File: src/rtl/fp_pkg.sv
// Shared FP32 field widths, special encodings and the accumulator state type.
package fp_pkg;

    localparam int unsigned EXP_W = 8;
    localparam int unsigned MAN_W = 23;
    localparam int unsigned BIAS  = 127;
    localparam int unsigned GRD_W = 3;

    // Significand with hidden bit and guard bits, plus one carry bit for the sum.
    localparam int unsigned SIG_W   = MAN_W + GRD_W + 1;
    localparam int unsigned SUM_W   = SIG_W + 1;
    localparam int unsigned EXP_MAX = 2 * BIAS + 1;

    localparam logic [31:0] FP_ZERO = 32'h0000_0000;
    localparam logic [31:0] FP_PINF = 32'h7F80_0000;
    localparam logic [31:0] FP_NINF = 32'hFF80_0000;

    typedef enum logic [2:0] {
        IDLE,
        ALIGN,
        ADD,
        NORM,
        OUT
    } state_t;

endpackage

File: src/rtl/fp_lzc.sv
// Combinational leading-zero counter over the 28-bit sum; all-zero input yields 28.
module fp_lzc
    import fp_pkg::*;
(
    input  logic [SUM_W-1:0] i_data,
    output logic [4:0]       o_count
);

    always_comb begin
        o_count = 5'(SUM_W);
        for (int unsigned i = 0; i < SUM_W; i++) begin
            if (i_data[i]) begin
                o_count = 5'(SUM_W - 1 - i);
            end
        end
    end

endmodule

File: src/rtl/fp_accumulator.sv
// Iterative FP32 stream accumulator: one element per ALIGN/ADD/NORM pass, truncating
// rounding, denormal flush and a sticky overflow that pins the stream result to inf.
module fp_accumulator
    import fp_pkg::*;
(
    input  logic        clock,
    input  logic        reset_n,
    input  logic [31:0] in_data,
    input  logic        in_valid,
    input  logic        in_last,
    output logic        in_ready,
    output logic [31:0] out_sum,
    output logic        out_valid,
    input  logic        out_ready,
    output logic        out_ovf
);

    localparam logic [EXP_W+1:0] EXP_LIM = (EXP_W+2)'(EXP_MAX);

    state_t r_state, w_next;

    logic [31:0]        r_acc, r_op;
    logic               r_last, r_ovf;
    logic [EXP_W-1:0]   r_exp;
    logic [SIG_W-1:0]   r_mag_a, r_mag_b;
    logic               r_sgn_a, r_sgn_b;
    logic [SUM_W-1:0]   r_sum;
    logic               r_sgn_sum;

    logic [EXP_W-1:0]   w_exp_acc, w_exp_op, w_diff;
    logic [SIG_W-1:0]   w_sig_acc, w_sig_op, w_aligned;
    logic               w_acc_big;
    logic [SUM_W-1:0]   w_sum;
    logic               w_sgn_sum;
    logic [4:0]         w_lzc;
    logic [EXP_W+1:0]   w_exp_n;
    logic [MAN_W-1:0]   w_man;
    logic [31:0]        w_result;
    logic               w_result_ovf;

    always_ff @(posedge clock) begin
        if (!reset_n) begin
            r_state <= IDLE;
        end else begin
            r_state <= w_next;
        end
    end

    always_comb begin
        w_next = r_state;
        case (r_state)
            IDLE:    if (in_valid && in_ready) w_next = ALIGN;
            ALIGN:   w_next = ADD;
            ADD:     w_next = NORM;
            NORM:    w_next = r_last ? OUT : IDLE;
            OUT:     if (out_ready) w_next = IDLE;
            default: w_next = IDLE;
        endcase
    end

    always_comb begin
        in_ready  = 1'b0;
        out_valid = 1'b0;
        out_sum   = '0;
        out_ovf   = 1'b0;
        if (reset_n) begin
            in_ready  = (r_state == IDLE);
            out_valid = (r_state == OUT);
            out_sum   = r_acc;
            out_ovf   = r_ovf;
        end
    end

    // ALIGN: a zero exponent field flushes the operand to a zero significand.
    always_comb begin
        w_exp_acc = r_acc[MAN_W+EXP_W-1:MAN_W];
        w_exp_op  = r_op[MAN_W+EXP_W-1:MAN_W];
        w_sig_acc = (w_exp_acc == '0) ? '0 : {1'b1, r_acc[MAN_W-1:0], {GRD_W{1'b0}}};
        w_sig_op  = (w_exp_op  == '0) ? '0 : {1'b1, r_op[MAN_W-1:0],  {GRD_W{1'b0}}};
        w_acc_big = (w_exp_acc >= w_exp_op);
        w_diff    = w_acc_big ? (w_exp_acc - w_exp_op) : (w_exp_op - w_exp_acc);
        if (w_diff >= EXP_W'(SIG_W + 1)) begin
            w_aligned = '0;
        end else begin
            w_aligned = (w_acc_big ? w_sig_op : w_sig_acc) >> w_diff;
        end
    end

    always_comb begin
        if (r_sgn_a == r_sgn_b) begin
            w_sum     = {1'b0, r_mag_a} + {1'b0, r_mag_b};
            w_sgn_sum = r_sgn_a;
        end else if (r_mag_a >= r_mag_b) begin
            w_sum     = {1'b0, r_mag_a} - {1'b0, r_mag_b};
            w_sgn_sum = r_sgn_a;
        end else begin
            w_sum     = {1'b0, r_mag_b} - {1'b0, r_mag_a};
            w_sgn_sum = r_sgn_b;
        end
    end

    // Count zeros below the carry bit so a sum already at the hidden position yields 0.
    fp_lzc u_lzc (
        .i_data  ({r_sum[SIG_W-1:0], 1'b0}),
        .o_count (w_lzc)
    );

    always_comb begin
        if (r_sum[SUM_W-1]) begin
            w_exp_n = {2'b00, r_exp} + (EXP_W+2)'(1);
            w_man   = r_sum[SUM_W-2:GRD_W+1];
        end else begin
            w_exp_n = {2'b00, r_exp} - {5'b00000, w_lzc};
            w_man   = MAN_W'((r_sum[SIG_W-2:0] << w_lzc) >> GRD_W);
        end

        w_result     = r_acc;
        w_result_ovf = r_ovf;
        if (r_ovf) begin
            w_result = r_acc;
        end else if (w_exp_op == '1) begin
            w_result     = r_op[31] ? FP_NINF : FP_PINF;
            w_result_ovf = 1'b1;
        end else if (r_sum == '0 || w_exp_n[EXP_W+1] || w_exp_n == '0) begin
            w_result = FP_ZERO;
        end else if (w_exp_n >= EXP_LIM) begin
            w_result     = r_sgn_sum ? FP_NINF : FP_PINF;
            w_result_ovf = 1'b1;
        end else begin
            w_result = {r_sgn_sum, w_exp_n[EXP_W-1:0], w_man};
        end
    end

    always_ff @(posedge clock) begin
        if (!reset_n) begin
            r_acc  <= FP_ZERO;
            r_ovf  <= 1'b0;
            r_last <= 1'b0;
            r_op   <= '0;
        end else begin
            case (r_state)
                IDLE: begin
                    if (in_valid && in_ready) begin
                        r_op   <= in_data;
                        r_last <= in_last;
                    end
                end
                ALIGN: begin
                    r_exp   <= w_acc_big ? w_exp_acc : w_exp_op;
                    r_mag_a <= w_acc_big ? w_sig_acc : w_sig_op;
                    r_sgn_a <= w_acc_big ? r_acc[31] : r_op[31];
                    r_mag_b <= w_aligned;
                    r_sgn_b <= w_acc_big ? r_op[31] : r_acc[31];
                end
                ADD: begin
                    r_sum     <= w_sum;
                    r_sgn_sum <= w_sgn_sum;
                end
                NORM: begin
                    r_acc <= w_result;
                    r_ovf <= w_result_ovf;
                end
                OUT: begin
                    if (out_ready) begin
                        r_acc <= FP_ZERO;
                        r_ovf <= 1'b0;
                    end
                end
                default: ;
            endcase
        end
    end

endmodule
File: config.mk
export PLATFORM = ihp-sg13g2
export DESIGN_NAME = fp_accumulator
export DESIGN_NICKNAME = d
export VERILOG_FILES = /design/src/rtl/fp_pkg.sv /design/src/rtl/fp_lzc.sv /design/src/rtl/fp_accumulator.sv
export SDC_FILE = /design/constraint.sdc
export NUM_CORES = 1
export LEC_CHECK = 0
export BUFFER_PORTS_ARGS = -buffer_cell sg13g2_buf_2
export CELL_PAD_IN_SITES_DETAIL_PLACEMENT = 1
export CELL_PAD_IN_SITES_GLOBAL_PLACEMENT = 1
export CORE_UTILIZATION = 40
export CTS_BUF_LIST = sg13g2_buf_8
export CTS_CLUSTER_SIZE = 7
export DETAILED_ROUTE_END_ITERATION = 7
export PLACE_DENSITY = 0.75
export SLEW_MARGIN = 0
export SYNTH_ARGS = -nofsm -noshare
export SYNTH_HDL_FRONTEND = slang
export SYNTH_SLANG_ARGS = --single-unit
File: constraint.sdc
create_clock -name clock -period 3.3 [get_ports clock]
set_input_delay 0.66 -clock clock [delete_from_list [all_inputs] [get_ports clock]]
set_output_delay 0.66 -clock clock [all_outputs]
set_load 0.03 [all_outputs]
==> results of run 1 <==
[layer usage]
layer   vias to the layer above  global-route usage (%)  part of all wire, %
Metal5                        -                       0                0.079
Metal4                       11                   1.247                  7.2
Metal3                      631                   17.77                   44
Metal2                     8015                   27.38                   49
Metal1                     8187                       -                    -
[report_power, final]
part	switching, W	internal [W]
logic	0.00345	0.00212
clock network	0.000631	0.00109
registers	0.000354	0.00299
[per-stage QoR]
step	util, %	instance area [um2]
after floorplan	-	30370
after global placement	40.68	29450
after detailed placement	40.68	29450
after CTS	42.28	30610
after global routing	42.29	30620
final	42.29	30620
[logic make-up after synthesis]
group / share of synthesized area (%)
AO/OA/AOI/OAI: 19.53
XOR/XNOR: 2.782
buffers and inverters: 11.65
flip-flops: 26.66
multiplexers: 10.90
other: 0.02484
AND/OR/NAND/NOR: 28.46
[cell usage in the layout (no fill, tap or decap), types with 8 or more instances in the layout]
master / count
nand3b_1: 9
or2_1: 21
buf_8: 49
a221oi_1: 60
nand2_1: 235
and3_1: 29
nand3_1: 121
xor2_1: 15
xnor2_1: 41
nor2b_1: 38
inv_1: 93
nand2b_1: 48
and2_1: 131
nand4_1: 23
nor3_1: 59
a22oi_1: 63
or4_1: 12
o21ai_1: 262
nor2_1: 156
nor4_1: 27
mux2_1: 163
a21o_1: 34
buf_2: 73
and4_1: 8
buf_1: 182
or3_1: 9
tiehi: 159
a21oi_1: 148
dfrbpq_1: 159
[sequential cells by signal (all words and copies together) (netlist names)]
register   flops
r_acc         32
r_exp          8
r_last         1
r_mag_a       24
r_mag_b       27
r_op          32
r_ovf          1
r_sgn_a        1
r_sgn_b        1
r_sgn_sum      1
r_state        3
r_sum         28
[area by class of cell]
class	count	share of cell area, %
multi-input cells	1733	58.86
inverters	93	1.659
clock inverters	1	0.01778
flip-flops and latches	159	25.44
clock buffers	49	3.775
repair buffers	255	6.477
tie cells	159	3.769
[worst min-delay path, delay by kind of cell (launching register included)]
family	cells	cell delay [ps]
DFF	1	170
AOI/OAI and AO/OA	1	40
and+or+nand+nor	1	40
[final timing paths]
| check | cells after the start | slack, ps | to |
|---|---|---|---|
| min reg2reg | 2 | 290 | r_mag_a[16] |
| max | 16 | 180 | r_acc[0] |
| min | 2 | 290 | r_mag_a[16] |
| max reg2reg | 16 | 180 | r_acc[0] |
[what timing repair did]
item | 4_1_cts | 5_1_grt
setup endpoints to repair | 0 | 7
hold endpoints to repair | 0 | 0
setup buffers | 0 | 1
==> flow_metrics.tcl, run 1 <==
set metrics [dict create \
    hold_viol 0 \
    violations "fanout limit" \
    drv_cap 0 \
    p_leak_nw 2486 \
    critPathSlowestCell "nor4_2" \
    wl_metal3_um 36080 \
    nWellTaps 0 \
    drtIter0Drc 1401 \
    setup_ws_ps 176.5 \
    reg2reg_from "r_sum[19]" \
    metal4_length_um 5913 \
    post-place-cells 2398 \
    cp_common_cell "buf_1" \
    critPathLaunchType "register" \
    power.total_w 0.01063 \
    fillCellCount 5457 \
    yosys_warnings 1 \
    period_needed_ps 3123 \
    synth_top_area_share_pct 26.66 \
    slew_headroom_pct 78.07 \
    grt_max_degree 17 \
    layout.cells.non_filler 2449 \
    ctsHoldBuffers 0 \
    crit_path_cell_trace "buf_1, nor4_2, and2_1, buf_1, nand2_1, buf_1, nand3_1, nand3_1, a221oi_1, xnor2_1, nor3_1, nand4_1, nand4_1, buf_1, buf_1, o21ai_1" \
    holdCritStartpoint "r_mag_a[16]" \
    synth.largest_area_cell "dfrbpq_1" \
    fp.dieArea_um2 93210 \
    cts.sinks 159 \
    grt_pass1_vias 16910 \
    dp_slack_ps 305.7 \
    worstPathRequired_ps 3480 \
    synthTopCellsByArea "dfrbpq_1, mux2_1, o21ai_1, nand2_1, buf_1" \
    syn_to_final_growth_pct 4.774 \
    timing.hold.ws_ps 288.4 \
    cts_resized 0 \
    clockRootBuffer "buf_8" \
    die_h_um 305.3 \
    ys_types 38 \
    crit_type "register to register" \
    synth_common_cells "o21ai_1, nand2_1, buf_1" \
    core-area_um2 72400 \
    syn_inst 2303 \
    gr-total-overflow 0 \
    path_delay_family "simple AND/OR/NAND/NOR gates" \
    ant_nets 0 \
    regArea_um2 7789 \
    worst_setup_path_end_kind "register" \
    multi_input_area_um2 18020 \
    period_share_pct 94.65 \
    maxSlewViolCount 0 \
    drv_fanout 1 \
    hpwl_um 68370 \
    ios 72 \
    power.density_nw_per_um2 347.2 \
    initial_utilization_pct 40.37 \
    final.setup.tns_ps 0 \
    peakVddDrop_v 0.01364 \
    fmax_mhz 320.2 \
    status "finished with violations" \
    gr-usage-all-layers_pct 11.33 \
    antenna_found_initial 0 \
    wl_um 82440 \
    syn_area_um2 29220 \
    final_nets 2487 \
    die_x_um 305.3 \
    cpPeakStageDelay_ps 230 \
    yosysMostFrequentCell "o21ai_1" \
    hp-class "register to register" \
    synth_ff_type "dfrbpq_1" \
    htreeDepth 5 \
    gp_congestion 0.5337 \
    num_rows 71 \
    clk_pin_slew_worst_paths_ps 30 \
    grt_pass1_wl_um 123700 \
    via_per_inst 6.878 \
    antennaDiodeCount 0 \
    synth_seq_cells 159 \
    max_slew.worst_pin.slew_ps 549.9 \
    vias 16840 \
    clockBufferDepth 3 \
    critPathBufInv 5 \
    critPathLaunch "r_sum[19]" \
    drc 0 \
    cp_data_arrival_time_ps 3300 \
    synth_area_per_cell_um2 12.69 \
    io_buffers 71 \
    setup_viol 0 \
    insertion_delay_ps 320 \
    drive_above_1_share_pct 5.635 \
    post_drt_wl_per_cell_um 33.66 \
    wl_metal2_um 40380 \
    seq_area_frac_synth_pct 26.66 \
    numCtsBuffers 49 \
    path_max_fanout 8 \
    first_pass_iters 5 \
    skew_ps 12.05 \
    cts_tree "built" \
]
Power figures use the tool's default switching activity.
==> run 2, diff against run 1 <==
- CELL_PAD_IN_SITES_GLOBAL_PLACEMENT: 1 -> 2
- PLACE_DENSITY: 0.75 -> 0.88
==> flow_metrics.tcl, run 2 (same netlist as run 1, synthesis figures left out) <==
set metrics [dict create \
    final_cell_mix "o21ai_1, nand2_1, buf_1" \
    die_h_um 305.3 \
    rsz0062_at_grt "false" \
    setup_viol 0 \
    p_comb_share_pct 52.6 \
    clk_pin_slew_worst_paths_ps 30 \
    post_drt_wl_per_cell_um 33.61 \
    critPathLaunchType "register" \
    core-area_um2 72400 \
    worst_setup_path_end_kind "register" \
    grtUsagemetal4_pct 0.6211 \
    via_per_inst 6.841 \
    p_leak_nw 2491 \
    p_seq_share_pct 31.1 \
    cts_tree "built" \
    path_max_fanout 8 \
    gr-total-overflow 0 \
    final.setup.tns_ps 0 \
    timing.hold.ws_ps 301.0 \
    gr-usage-all-layers_pct 11.35 \
    period_share_pct 91.98 \
    grtUsagemetal3_pct 17.85 \
    slew_headroom_pct 79.12 \
    numCtsBuffers 49 \
    hold_viol 0 \
    hp-class "register to register" \
    final_nets 2495 \
    vias 16810 \
    status "finished with violations" \
    maxSlewViolCount 0 \
    drv_fanout 1 \
    drive_above_1_share_pct 5.820 \
    top_regs "r_acc (32), r_op (32), r_sum (28)" \
    cp_data_arrival_time_ps 3220 \
    syn_to_final_growth_pct 5.041 \
    clockRootBuffer "buf_8" \
    drv_cap 0 \
    nWellTaps 0 \
    peakVddDrop_v 0.01025 \
    fp.dieArea_um2 93210 \
    drc 0 \
    wl_um 82570 \
    num_rows 71 \
    die_x_um 305.3 \
    final_util_pct 42.40 \
    crit_type "register to register" \
    swShare_pct 41.77 \
    regArea_um2 7789 \
    internal-power_w 0.006193 \
    multi_input_area_um2 18020 \
    busiest_layer "Metal2" \
    gp_congestion 0.5370 \
    worstPathRequired_ps 3480 \
    ant_nets 0 \
    cts_resized 0 \
    violations "fanout limit" \
    hpwl_um 68800 \
    period_needed_ps 3035 \
    antenna_found_initial 0 \
    first_pass_iters 5 \
    htreeDepth 5 \
    io_buffers 71 \
    cts.sinks 159 \
    antennaDiodeCount 0 \
    drtIter0Drc 1303 \
    initial_utilization_pct 40.37 \
    fmax_mhz 329.5 \
    ctsHoldBuffers 0 \
    pwr-share-clk_pct 16.3 \
    fillCellCount 5430 \
    grt_max_degree 17 \
    skew_ps 13.31 \
    layout_commonest_cell "o21ai_1" \
    power.density_nw_per_um2 346.6 \
    max_slew.worst_pin.slew_ps 523.6 \
    ios 72 \
    clockBufferDepth 3 \
    switchingPower_w 0.004443 \
    grt_pass1_vias 16820 \
    grt_util_metal2_pct 27.99 \
    insertion_delay_ps 320 \
    grt_pass1_wl_um 123100 \
]
-- run 2: cell types whose count changed in the layout (fill, tap and decap cells not counted), sizes merged --
cell / change
buf: +8
-- run 2: critical path, cell delays in order (launching register included) --
cell      delay, ps
dfrbpq_1        200
buf_1           170
nor4_2          330
and2_1          210
buf_1           160
nand2_1         200
nand2_1         100
a22oi_1         200
or4_1           240
a221oi_1        240
nand3_1         180
or4_1           200
nand4_1          60
buf_4           130
buf_1           180
o21ai_1         110
-- run 2: cell type report --
| type | instances | area share, % |
|---|---|---|
| Clock buffer | 49 | 3.765 |
| Clock inverter | 1 | 0.01773 |
| Inverter | 93 | 1.655 |
| Multi-Input combinational cell | 1733 | 58.72 |
| Sequential cell | 159 | 25.37 |
| Tie cell | 159 | 3.759 |
| Timing Repair Buffer | 263 | 6.714 |
-- run 2: final timing paths --
kind	startpoint	to	slack, ps	cells after the start
max reg2reg	r_sum[19]	r_acc[9]	260	15
min reg2reg	r_sum[15]	r_sum[15]	300	2
max	r_sum[19]	r_acc[9]	260	15
min	r_sum[15]	r_sum[15]	300	2
-- run 2: stage by stage --
stage	setup WS (ps)	instances	cell area [um2]	power, W
6_report	264.8	2457	30700	0.01064
5_1_grt	11.02	2457	30700	0.01124
4_1_cts	281.3	2454	30670	0.01052
3_5_place_dp	286.9	2404	29510	0.008766
3_3_place_gp	393.9	2404	29510	0.008661
2_1_floorplan	927.0	2461	30370	0.007551
-- run 2: layer usage --
layer / up-vias / wire length [um]
Metal2: 8088 / 41970
Metal4: 5 / 4256
Metal5: - / 36
Metal1: 8195 / -
Metal3: 520 / 36310
-- run 2: power groups by stage --
stage	Sequential, W	Combinational (W)	Clock [W]
final	0.00330	0.00559	0.00174
after global routing	0.00334	0.00607	0.00183
after CTS	0.00330	0.00548	0.00174
after detailed placement	0.00332	0.00544	0
after global placement	0.00331	0.00535	0
after floorplan	0.00305	0.00450	0
-- run 2: what timing repair did --
| item | 4_1_cts | 5_1_grt |
|---|---|---|
| setup buffers | 0 | 3 |
| hold endpoints to repair | 0 | 0 |
| setup endpoints to repair | 0 | 16 |
